`config.mk`:
```
export PLATFORM = ihp-sg13g2
export DESIGN_NAME = reg_sequencer
export DESIGN_NICKNAME = d
export VERILOG_FILES = /design/src/rtl/seq_pkg.sv /design/src/rtl/reg_sequencer_alu8.sv /design/src/rtl/reg_sequencer.sv
export SDC_FILE = /design/constraint.sdc
export NUM_CORES = 1
export LEC_CHECK = 0
export CORE_AREA = 20 20 134 165
export DETAILED_ROUTE_END_ITERATION = 7
export DIE_AREA = 0 0 154 185
export DONT_BUFFER_PORTS = 1
export PLACE_DENSITY_LB_ADDON = 0.3
export REMOVE_ABC_BUFFERS = 1
export SYNTH_ARGS = -nofsm -noshare
export SYNTH_HDL_FRONTEND = slang
export SYNTH_SLANG_ARGS = --single-unit
```
`constraint.sdc`:
```
create_clock -name sysclk -period 2.9 [get_ports sysclk]
set_input_delay 0.145 -clock sysclk [delete_from_list [all_inputs] [get_ports sysclk]]
set_output_delay 0.145 -clock sysclk [all_outputs]
set_load 0.01 [all_outputs]
```
`src/rtl/seq_pkg.sv`:
```
// rtl/seq_pkg.sv - shared types, field positions and widths for the register sequencer
package seq_pkg;

    localparam int DATA_W = 8;

    // Instruction word field positions
    localparam int OPC_HI  = 7;
    localparam int OPC_LO  = 5;
    localparam int DST_BIT = 4;
    localparam int RSEL_HI = 3;
    localparam int RSEL_LO = 2;
    localparam int IMM_HI  = 3;
    localparam int IMM_LO  = 0;

    typedef enum logic [2:0] {
        OP_NOP = 3'b000,
        OP_LDI = 3'b001,
        OP_ADD = 3'b010,
        OP_SUB = 3'b011,
        OP_AND = 3'b100,
        OP_OR  = 3'b101,
        OP_XOR = 3'b110,
        OP_MOV = 3'b111
    } opcode_t;

    typedef enum logic [1:0] {
        ST_IDLE  = 2'b00,
        ST_READ  = 2'b01,
        ST_EXEC  = 2'b10,
        ST_WRITE = 2'b11
    } state_t;

endpackage

```
`src/rtl/reg_sequencer_alu8.sv`:
```
// rtl/reg_sequencer_alu8.sv - combinational 8-bit ALU used by the register sequencer
//
// Ports:
//   opcode    in  3  instruction opcode (seq_pkg::opcode_t encoding)
//   a, b      in  8  operands (register-file read0 / read1)
//   imm       in  4  immediate for LDI
//   result    out 8  ALU result, modulo 256
//   carry_out out 1  carry for ADD, borrow for SUB, 0 otherwise
//   zero_out  out 1  result == 0
module alu8
    import seq_pkg::*;
(
    input  logic [2:0]          opcode,
    input  logic [DATA_W-1:0]   a,
    input  logic [DATA_W-1:0]   b,
    input  logic [3:0]          imm,
    output logic [DATA_W-1:0]   result,
    output logic                carry_out,
    output logic                zero_out
);

    logic [DATA_W:0] sum;
    logic [DATA_W:0] diff;

    always_comb begin
        sum       = {1'b0, a} + {1'b0, b};
        // Bit 8 of the extended difference is the unsigned borrow (a < b).
        diff      = {1'b0, a} - {1'b0, b};
        result    = '0;
        carry_out = 1'b0;
        case (opcode)
            OP_LDI: result = {4'b0000, imm};
            OP_ADD: begin
                result    = sum[DATA_W-1:0];
                carry_out = sum[DATA_W];
            end
            OP_SUB: begin
                result    = diff[DATA_W-1:0];
                carry_out = diff[DATA_W];
            end
            OP_AND: result = a & b;
            OP_OR:  result = a | b;
            OP_XOR: result = a ^ b;
            OP_MOV: result = a;
            default: result = '0;
        endcase
    end

    assign zero_out = (result == '0);

endmodule

```
`src/rtl/reg_sequencer.sv`:
```
// rtl/reg_sequencer.sv - four-state instruction sequencer in front of a two-entry register file
//
// Ports:
//   sysclk, rst_n            clock, asynchronous active-low reset
//   instr, instr_valid       instruction in, accepted when instr_ready is high
//   instr_ready              high only in IDLE
//   read0, read1             register-file operands A / B, sampled in EXEC
//   rsel                     read selects, loaded on accept and held
//   wsel, rw, w              write destination, write strobe, write data
//   busy, done               not-IDLE indicator, one-cycle completion pulse in WRITE
//   carry, zero, retired     flags and completed-instruction counter
module reg_sequencer
    import seq_pkg::*;
(
    input  logic        sysclk,
    input  logic        rst_n,
    input  logic [7:0]  instr,
    input  logic        instr_valid,
    output logic        instr_ready,
    input  logic [7:0]  read0,
    input  logic [7:0]  read1,
    output logic [1:0]  rsel,
    output logic        wsel,
    output logic        rw,
    output logic [7:0]  w,
    output logic        busy,
    output logic        done,
    output logic        carry,
    output logic        zero,
    output logic [7:0]  retired
);

    state_t             state_q, state_d;
    logic [7:0]         ir_q;
    logic [1:0]         rsel_q;
    logic               wsel_q;
    logic [DATA_W-1:0]  w_q;
    logic               carry_q, zero_q;
    logic [7:0]         retired_q;

    logic [2:0]         opc;
    logic               is_nop;
    logic [DATA_W-1:0]  alu_result;
    logic               alu_carry, alu_zero;

    assign opc    = ir_q[OPC_HI:OPC_LO];
    assign is_nop = (opc == OP_NOP);

    alu8 u_alu (
        .opcode    (opc),
        .a         (read0),
        .b         (read1),
        .imm       (ir_q[IMM_HI:IMM_LO]),
        .result    (alu_result),
        .carry_out (alu_carry),
        .zero_out  (alu_zero)
    );

    always_ff @(posedge sysclk or negedge rst_n) begin
        if (!rst_n) begin
            state_q <= ST_IDLE;
        end else begin
            state_q <= state_d;
        end
    end

    // Strobes are decoded from the state register, so an asynchronous reset
    // drops rw/done immediately without waiting for an edge.
    always_comb begin
        state_d     = state_q;
        instr_ready = 1'b0;
        busy        = 1'b1;
        done        = 1'b0;
        rw          = 1'b0;
        case (state_q)
            ST_IDLE: begin
                instr_ready = 1'b1;
                busy        = 1'b0;
                if (instr_valid) begin
                    state_d = ST_READ;
                end
            end
            ST_READ:  state_d = ST_EXEC;
            ST_EXEC:  state_d = ST_WRITE;
            ST_WRITE: begin
                done    = 1'b1;
                rw      = !is_nop;
                state_d = ST_IDLE;
            end
            default:  state_d = ST_IDLE;
        endcase
    end

    always_ff @(posedge sysclk or negedge rst_n) begin
        if (!rst_n) begin
            ir_q      <= '0;
            rsel_q    <= '0;
            wsel_q    <= 1'b0;
            w_q       <= '0;
            carry_q   <= 1'b0;
            zero_q    <= 1'b0;
            retired_q <= '0;
        end else begin
            // Read selects are loaded on accept so they are valid for the whole READ cycle.
            if (state_q == ST_IDLE && instr_valid) begin
                ir_q   <= instr;
                rsel_q <= instr[RSEL_HI:RSEL_LO];
            end
            // NOP leaves flags, write data and write select untouched.
            if (state_q == ST_EXEC && !is_nop) begin
                w_q     <= alu_result;
                carry_q <= alu_carry;
                zero_q  <= alu_zero;
                wsel_q  <= ir_q[DST_BIT];
            end
            if (state_q == ST_WRITE) begin
                retired_q <= retired_q + 8'd1;
            end
        end
    end

    assign rsel    = rsel_q;
    assign wsel    = wsel_q;
    assign w       = w_q;
    assign carry   = carry_q;
    assign zero    = zero_q;
    assign retired = retired_q;

endmodule

```
== Yosys cells after proc, flatten, opt, wreduce, memory -nomap -nowiden ==
Index checks and enable logic that the tools add are counted.
Widths: inputs -> output; s select.

* Input bits: 27
* Logic and storage cells: 39
* Flip-flop bits (word level): 31
* Output and inout bits: 25

* Bitwise operators: 3
* Equality and inequality tests: 11
* Add/subtract/negate cells: 3
* Reduce and logical (&&, ||, !) cells: 6
* Muxes and demuxes: 8

{| class="wikitable"
|+ Operators by type and width
! operator !! number
|-
| $pmux 8 s7 || 1
|-
| $eq 3x3->1 const B || 4
|-
| $add 8x8->9 || 1
|-
| $sub 8x8->9 || 1
|-
| $add 8x1->8 const B || 1
|-
| $and 8x8->8 || 1
|-
| $logic_not 8->1 || 1
|-
| $or 8x8->8 || 1
|-
| $pmux 2 s4 || 1
|-
| $xor 8x8->8 || 1
|-
| $eq 3x2->1 const B || 2
|-
| $eq 2x2->1 const B || 2
|-
| $mux 1 || 4
|-
| $eq 3x1->1 const B || 1
|-
| $logic_not 3->1 || 1
|-
| $eq 2x1->1 const B || 1
|-
| $logic_and 1x1->1 || 2
|-
| $logic_not 2->1 || 1
|-
| $mux 2 || 1
|-
| $ne 2x2->1 const B || 1
|-
| $pmux 1 s2 || 1
|-
| $logic_not 1->1 || 1
|}

== Depth between registers and ports, before layout ==
Gate-level depths: netlist (run 1).

* Depth in word-level cells: 3
* Gate-level depth with buffers: 11
* Depth with buffers taken out: 9

== By module ==
A second synthesis (run 1) with hierarchy kept.

* Cells, all modules: 322
* Area, all modules: 4,358.0 µm²

{| class="wikitable"
|+ Modules (own cells, without submodules)
! module !! cells each !! sequential area each (µm²) !! instances !! area each (µm²)
|-
| alu8 || 240 || 0.0 || 1 || 2,244.2
|-
| reg_sequencer || 82 || 1,420.7 || 1 || 2,113.8
|}

== Least setup slack after synthesis (run 1) ==
No wires, ideal clock.

* Path kind: input port to flip-flop
* From: in read0[0]
* To: reg w_q[7] (netlist: w[7])
* Arrival: 1,392 ps
* Data required time: 2,777 ps
* Buffers on the path: 1
* Setup slack: 1,385 ps
* Stages: 10
* Cell sequence: buf_8 > a22oi_1 > o21ai_1 > nand2_2 > a221oi_1 > nor2b_1 > o21ai_1 > mux2_1 > a21o_1 > mux2_1

* Word-level cells in the longest chain between the ends: 2
* Elaborated cells between the ends (all ways): 3
* Classes of those cells: add/sub (2); mux (1)

{| class="wikitable"
|+ RTL lines
! element !! RTL line !! source
|-
| start, declared || reg_sequencer.sv:20 || <nowiki>input logic [7:0] read0,</nowiki>
|-
| $sub 8x8->9 / $add 8x8->9 (equally long branches) || reg_sequencer_alu8.sv:28, reg_sequencer_alu8.sv:26 ||
|-
| $pmux 8 s7 (*) || reg_sequencer_alu8.sv:31 || <nowiki>case (opcode)</nowiki>
|-
| end signal, assigned || reg_sequencer.sv:111 || <nowiki>w_q <= alu_result;</nowiki>
|-
| end, declared || reg_sequencer.sv:37 || <nowiki>logic [DATA_W-1:0] w_q;</nowiki>
|}

Mark *: on every way between the ends. The rest lies on a longest branch, timed or not.
A chain may end at the register's enable or synchronous reset.

== Worst setup path after layout (run 1) ==
* From: reg ir_q[6]
* To: reg zero_q (netlist: zero)

* Word-level cells in the longest chain between the ends: 3
* Elaborated cells between the ends (all ways): 12
* Classes of those cells: eq/ne (7); mux (1); reduce/logical (4)

{| class="wikitable"
|+ RTL lines
! element !! RTL line !! source
|-
| start, declared || reg_sequencer.sv:34 || <nowiki>logic [7:0] ir_q;</nowiki>
|-
| start signal, assigned || reg_sequencer.sv:106 || <nowiki>ir_q <= instr;</nowiki>
|-
| $eq 3x3->1, or another cell as far along || reg_sequencer_alu8.sv:31 ||
|-
| $pmux 8 s7 / $logic_not 1->1 (equally long branches) || reg_sequencer_alu8.sv:31, reg_sequencer.sv:110 ||
|-
| $logic_not 8->1 / $logic_and 1x1->1 (equally long branches) || reg_sequencer_alu8.sv:49, reg_sequencer.sv:110 ||
|-
| end signal, assigned || reg_sequencer.sv:113 || <nowiki>zero_q <= alu_zero;</nowiki>
|-
| end, declared || reg_sequencer.sv:38 || <nowiki>logic carry_q, zero_q;</nowiki>
|}

Parallel ways exist; a longest one is shown, timed or not.

==> results of run 1 <==
==> area by class of cell <==
| class | instances | area [µm²] |
|---|---|---|
| Multi-Input combinational cell | 252 | 2602 |
| Clock inverter | 3 | 16.33 |
| Timing Repair Buffer | 10 | 72.58 |
| Inverter | 16 | 87.09 |
| Fill cell | 1108 | 11500 |
| Sequential cell | 29 | 1421 |
| Clock buffer | 9 | 212.3 |
==> critical path: stages, from the launching register on <==
cell	delay [ns]
dfrbpq_1	0.18
buf_1	0.15
buf_1	0.19
nand2_1	0.13
nor2_1	0.15
nand3b_1	0.08
nand4_1	0.12
a21o_1	0.14
or3_1	0.15
a221oi_1	0.22
nand4_1	0.14
o21ai_1	0.10
==> through the flow <==
stage	power, µW	instances
3_3_place_gp	1600	307
6_report	1931	319
2_1_floorplan	1387	297
5_1_grt	2066	319
3_5_place_dp	1603	307
4_1_cts	1951	319
==> state kept, by name, indices dropped and copies added (netlist names) <==
register and count:
retired 8, ir_q 8, wsel 1, carry 1, state_q 2, w 8
zero 1
==> layer usage <==
layer,GRT usage,part of all wire,up-vias
Metal5,0,0,-
Metal4,0,0.019,0
Metal3,0.07510,0.45,34
Metal2,0.1235,0.53,1033
Metal1,-,-,1136
==> where the power goes <==
part	total [µW]	internal, µW	switching (µW)
Sequential	925	796	129
Clock	342	230	112
Combinational	664	283	381
Total	1930	1310	622
==> how the worst max path moves through the flow <==
stage / slack [ns] / end / depth (start not counted) / startpoint
after detailed placement: 1.00 / zero$_DFFE_PN0P_ / 11 / ir_q[6]$_DFFE_PN0P_
after global routing: 0.80 / zero$_DFFE_PN0P_ / 11 / ir_q[6]$_DFFE_PN0P_
after CTS: 0.97 / zero$_DFFE_PN0P_ / 11 / ir_q[6]$_DFFE_PN0P_
after floorplan: 1.38 / zero$_DFFE_PN0P_ / 9 / ir_q[6]$_DFFE_PN0P_
final: 1.00 / zero$_DFFE_PN0P_ / 11 / ir_q[6]$_DFFE_PN0P_
after global placement: 1.00 / zero$_DFFE_PN0P_ / 11 / ir_q[6]$_DFFE_PN0P_
==> cell usage after synthesis <==
master	count
a21o_1	7
a21oi_1	25
a21oi_2	1
a221oi_1	11
a22oi_1	10
and2_1	4
and3_1	4
buf_1	10
buf_2	4
buf_8	2
dfrbpq_1	29
inv_1	16
mux2_1	17
nand2_1	35
nand2_2	1
nand2b_1	14
nand3_1	8
nand3b_1	5
nand4_1	5
nor2_1	27
nor2b_1	5
nor2b_2	1
nor3_1	7
nor4_1	5
o21ai_1	33
or2_1	6
or3_1	3
or4_1	2
xnor2_1	11
xor2_1	5
==> kinds of logic (layout without fill, tap and decap cells) <==
family          Yosys count  in the layout
compound gates           87             87
xor+xnor                 16             16
buf+inv                  32             38
flops                    29             29
mux                      17             17
simple gates            132            132
==> layout by cell type, fill, tap and decap left out, types with 4 or more instances in the layout <==
master    Yosys  final
nor2_1       27     27
o21ai_1      33     33
nor2b_1       5      5
inv_1        16     19
xnor2_1      11     11
nand2_1      35     35
a22oi_1      10     10
nand4_1       5      5
a21oi_1      25     25
buf_8         2      9
and3_1        4      4
nor4_1        5      5
nand2b_1     14     14
buf_1        10     10
or2_1         6      6
mux2_1       17     17
a221oi_1     11     11
and2_1        4      4
nand3b_1      5      5
a21o_1        7      7
xor2_1        5      5
nand3_1       8      8
dfrbpq_1     29     29
nor3_1        7      7
==> impl_results.md, run 1 <==
- Status: finished, final reports clean
- WL Metal2: approximately 5300 µm
- Min setup slack post-route: 1.001 ns
- Initial drt markers: 121
- Synth Area per Inst: between 10 and 15 µm²
- Placed Area: around 4200 µm²
- Nets: 345
- Routed Metal4 length: 184 µm
- Post-DR wirelength/cell: roughly 31 µm
- Layout Area Growth over Synthesis: 3.403%
- Reg2Reg Setup Slack: between 1 and 1.5 ns
- Worst-Skew Late Latency: 0.16 ns
- FP Rows: 37
- Max_slew headroom: 0.8547
- Post-cts hold buffer count: 0
- Worst r2r src: ir_q[6]$_DFFE_PN0P_
- Vias: 2203
- Share of cells above drive strength 1: 0.03762
- Register area share after synthesis: 0.3331
- Setup TNS: 0 ns
- Worst EP required: around 2.9 ns
- Longest Clk Path Bufs: 2
- Reg-to-reg endpoint: zero$_DFFE_PN0P_
- N_taps: 0
- Setup repair after global routing missed its margin: false
- Fin util: 0.2772
- Design Area, Final: ~4400 µm²
- FF+latch count, synth: 29
- Metal3 WL: between 4000 and 5000 µm
- Diodes inserted: 0
- First-pass GRT wire length: 15470 µm
- DRT antenna net count: 0
- CTS tree: built
- Area leader, netlist: dfrbpq_1
- DRC errors left: 0
- H-tree Lvls: 3
- Crit Path Max Fanout: 8
- Chip Height: about 190 µm
- DIE WIDTH: 154 µm
- CTS root buf: buf_8
- Combinational family with the most area after synthesis: simple AND/OR/NAND/NOR gates
- Min Hold Slack: roughly 0.08 ns
- Compound-gate portion of the synthesized area: 0.2105
- Post_cts resized: 0
- Crit path arrival time: 1.93 ns
- Final period util: 0.6547
- HP Class: input pin to asynchronous set/reset pin
- Mux share of post-synthesis cell area: 0.07232
- Core area: about 16000 µm²
- Critical path class: flop to flop
- Overall fraction of global-route tracks in use: 0.04814
- Pre-antenna DRT Iters: 4
- # IOs: 52
- Vias in the first global route: around 2300
- Cell variety after synth: 30
- Worst Tran Pin Value: 0.3644 ns
- YS warnings: 1
- Initial antenna violation count: 0
- Fin. max-slew vios: 0
- Vias per std cell: between 6 and 7
- Worst R2R Path Depth: 11
- Largest net degree at the start of global routing: 30
- Simple-gate area share of the yosys netlist: 0.2727
- CTS sink cnt: 29
- Grt ovf: 0
- Power density cells: between 400 and 500 nW/µm²
- Cells after synthesis: between 300 and 400
- Max-fanout violation count: 0
- Finish-stage setup viols: 0
- Max Cap Viol: 0
- Post-DP HPWL: about 8100 µm
- Final setup skew: between 0.0015 and 0.002 ns
- Initial Util: 0.2681
- Hold Fails Final Rpt: 0
- Startpoint Class: flop
- Die area: between 20000 and 30000 µm²
- Postcts setup bufs: 0
- Area share of the largest cell type after synthesis: 0.3331
- Fmax: about 530 MHz
- Number of buffers created by CTS: 9
- IO buf count: 0
- Post-Syn Area: ~4300 µm²
- Final WL: 9926 µm
- Post-Place Worst Slack: between 1 and 1.5 ns
- Xor and xnor area share after synthesis: 0.05445
- Min cycle time layout: 1.899 ns
- CP endpoint kind: flop
- Synth area leaders: dfrbpq_1 (33%), mux2_1 (7.2%), o21ai_1 (7.0%)
- Clock transition at the registers of the reported paths: 0.02 ns
- VDD IR-drop max: around 9 mV
- Gpl congestion: between 0.5 and 0.6
- LEAKAGE: approximately 0.73 µW
Power figures use the tool's default switching activity.
==> run 2: changes to the inputs <==
- clock period: 2.9 -> 1.5 ns (I/O delays scaled with it)
==> impl_results.md, run 2 (synthesis gave the netlist of run 1 again) <==
- Worst Path Buf+Inv: 0 (-2)
- Layout Area Growth over Synthesis: 10.93%
- Reg-to-reg endpoint: zero$_DFFE_PN0P_
- Nets: 384 (+11%)
- Final WL: 10410 µm (+4.9%)
- GRT Max-Usage Layer: Metal2
- Sw Share: 0.3261 (+0.003955)
- Fin. max-slew vios: 0 (unchanged)
- Overall fraction of global-route tracks in use: 0.04951 (+0.001368)
- N_taps: 0 (unchanged)
- Worst EP required: 1.54 ns (-1.39 ns)
- Setup repair after global routing missed its margin: true
- Metal3 GRT Util: 0.07498 (-0.0001225)
- Final setup skew: 0.001036 ns (-0.0008976 ns)
- Core area: 15910 µm² (unchanged)
- Power density cells: 839.5 nW/µm² (+92%)
- Number of buffers created by CTS: 9 (unchanged)
- Max_slew headroom: 0.9003 (+0.04567)
- DRT antenna net count: 0 (unchanged)
- FP Rows: 37 (unchanged)
- Post-Place Worst Slack: -0.1166 ns (-1.117 ns)
- Most common cell after layout, fill and taps aside: buf_1
- P_int: 2676 µW (+100%)
- Status: finished, final reports clean
- Initial Util: 0.2681 (unchanged)
- VDD IR-drop max: 10.36 mV (+13%)
- DRC errors left: 0 (unchanged)
- CTS root buf: buf_8
- HP Class: input pin to asynchronous set/reset pin
- H-tree Lvls: 3 (unchanged)
- CTS sink cnt: 29 (unchanged)
- Commonest cells after routing, fill and taps aside: buf_1 (39), nand2_1 (35), o21ai_1 (33), nor2_1 (26), dfrbpq_1 (26)
- Post-DP HPWL: 8565 µm (+5.2%)
- Worst R2R Path Depth: 9 (-2)
- Largest net degree at the start of global routing: 30 (unchanged)
- # IOs: 52 (unchanged)
- Flop pwr share: 0.458 (-0.021)
- LEAKAGE: 0.7107 µW (-2.8%)
- Logic pwr share: 0.375 (+0.031)
- Max Cap Viol: 0 (unchanged)
- Final period util: 0.9949 (+0.3402)
- DIE WIDTH: 154 µm (unchanged)
- Fmax: 670.1 MHz (+27%)
- Grt ovf: 0 (unchanged)
- Max-fanout violation count: 0 (unchanged)
- Crit path arrival time: 1.53 ns (-0.40 ns)
- Reg2Reg Setup Slack: 0.008 ns (-0.99 ns)
- Initial drt markers: 152 (+26%)
- Grt Metal2 use: 0.1300 (+0.006509)
- CTS tree: built
- Non-Filler Instances: 358 (+12%)
- P_sw: 1296 µW (+110%)
- First-pass GRT wire length: 15750 µm (+1.8%)
- Die area: 28490 µm² (unchanged)
- Critical path class: flop to flop
- Gpl congestion: 0.5093 (+1.7%)
- Metal4 Use GR: 0 (unchanged)
- Vias in the first global route: 2295 (+1.2%)
- Post-cts hold buffer count: 0 (unchanged)
- Finish-stage setup viols: 0 (unchanged)
- Worst Tran Pin Value: 0.2499 ns (-0.1145 ns)
- CP endpoint kind: flop
- Cell Chain, Critical Path: nor2b_2 -> mux2_1 -> a221oi_1 -> o21ai_1 -> a221oi_1 -> nand4_1 -> nor3_2 -> nand4_1 -> o21ai_1
- Initial antenna violation count: 0 (unchanged)
- Hold Fails Final Rpt: 0 (unchanged)
- Chip Height: 185 µm (unchanged)
- Post-DR wirelength/cell: 29.07 µm (-6.6%)
- Min setup slack post-route: 0.007653 ns (-0.9936 ns)
- Vias per std cell: 6.595 (-4.5%)
- Vias: 2361 (+7.2%)
- Startpoint Class: flop
- Critical path's top delay family: simple AND/OR/NAND/NOR gates
- Pre-antenna DRT Iters: 4 (unchanged)
- CP Launch Point: ir_q[6]$_DFFE_PN0P_
- Min cycle time layout: 1.492 ns (-0.4064 ns)
- Worst r2r src: ir_q[6]$_DFFE_PN0P_
- IO buf count: 0 (unchanged)
- Share of cells above drive strength 1: 0.08101 (+0.04339)
- Crit Path Max Fanout: 8 (unchanged)
- Slowest cell on the critical path: dfrbpq_2
- Longest Clk Path Bufs: 2 (unchanged)
- Clock power frac: 0.167 (-0.010)
- Max incr delay on CP: 0.21 ns (about the same)
- Worst-Skew Late Latency: 0.16 ns (about the same)
- Clock transition at the registers of the reported paths: 0.02 ns (about the same)
- Diodes inserted: 0 (unchanged)
- Placed insts: 344 (+12%)
- Setup TNS: 0 ns (unchanged)
run 2: cell count changes in the layout (fill, tap and decap cells not counted), moves of 2 or more:
| cell | before | now |
|---|---|---|
| inv_1 | 19 | 17 |
| buf_1 | 10 | 39 |
| buf_2 | 0 | 10 |
| dfrbpq_2 | 0 | 3 |
| dfrbpq_1 | 29 | 26 |
| inv_2 | 0 | 2 |
run 2: final cells by class:
cell class                 count  area (µm²)
clock buffer                   9       212.3
clock inverter                 3       16.33
fill                        1123       11180
inverter                      16       90.72
multi-input combinational    252        2613
sequential                    29        1426
timing repair buffer          49       373.8
run 2: what timing repair did:
action / 4_1_cts / 5_1_grt
hold endpoints to repair: 0 / 0
pin swaps: 4 / 3
setup buffers: 2 / 0
gates resized for setup: 6 / 3
setup endpoints to repair: 1 / 3
cloned: 0 / 0
run 2: per-layer routing:
layer / vias up / routed length [µm]
Metal1: 1222 / -
Metal4: 0 / 465
Metal3: 74 / 4452
Metal2: 1065 / 5490
Metal5: - / 0
run 2: power by group through the flow:
stage                     Sequential [µW]  Combinational (µW)  Clock, µW
final                                1820                1490        665
after detailed placement             1830                1460          0
after global routing                 1870                1660        708
after floorplan                      1770                 908          0
after CTS                            1830                1490        674
after global placement               1820                1460          0
run 2: worst max-delay path by stage:
stage	slack, ns	cells after the start	to
CTS	0.003	9	zero$_DFFE_PN0P_
global route	-0.10	9	zero$_DFFE_PN0P_
detailed placement	-0.12	9	zero$_DFFE_PN0P_
finish	0.008	9	zero$_DFFE_PN0P_
global placement	-0.15	9	zero$_DFFE_PN0P_
floorplan	-0.02	9	zero$_DFFE_PN0P_
run 2: worst register-to-register path: stages, from the launching register on:
cell and delay, ns:
dfrbpq_2 0.21, nor2b_2 0.12, mux2_1 0.12, a221oi_1 0.14, o21ai_1 0.08, a221oi_1 0.15
nand4_1 0.20, nor3_2 0.11, nand4_1 0.13, o21ai_1 0.09
run 2: stage by stage:
stage               power (µW)  hold WS (ns)    util  instance area [µm²]
floorplan                 2682        0.1720       -                 4110
CTS                       3999       0.01200  0.2970                 4725
detailed placement        3286        0.1868  0.2806                 4465
global route              4236      0.002161  0.2974                 4732
finish                    3973      0.009282  0.2974                 4732
global placement          3276        0.1859  0.2806                 4465
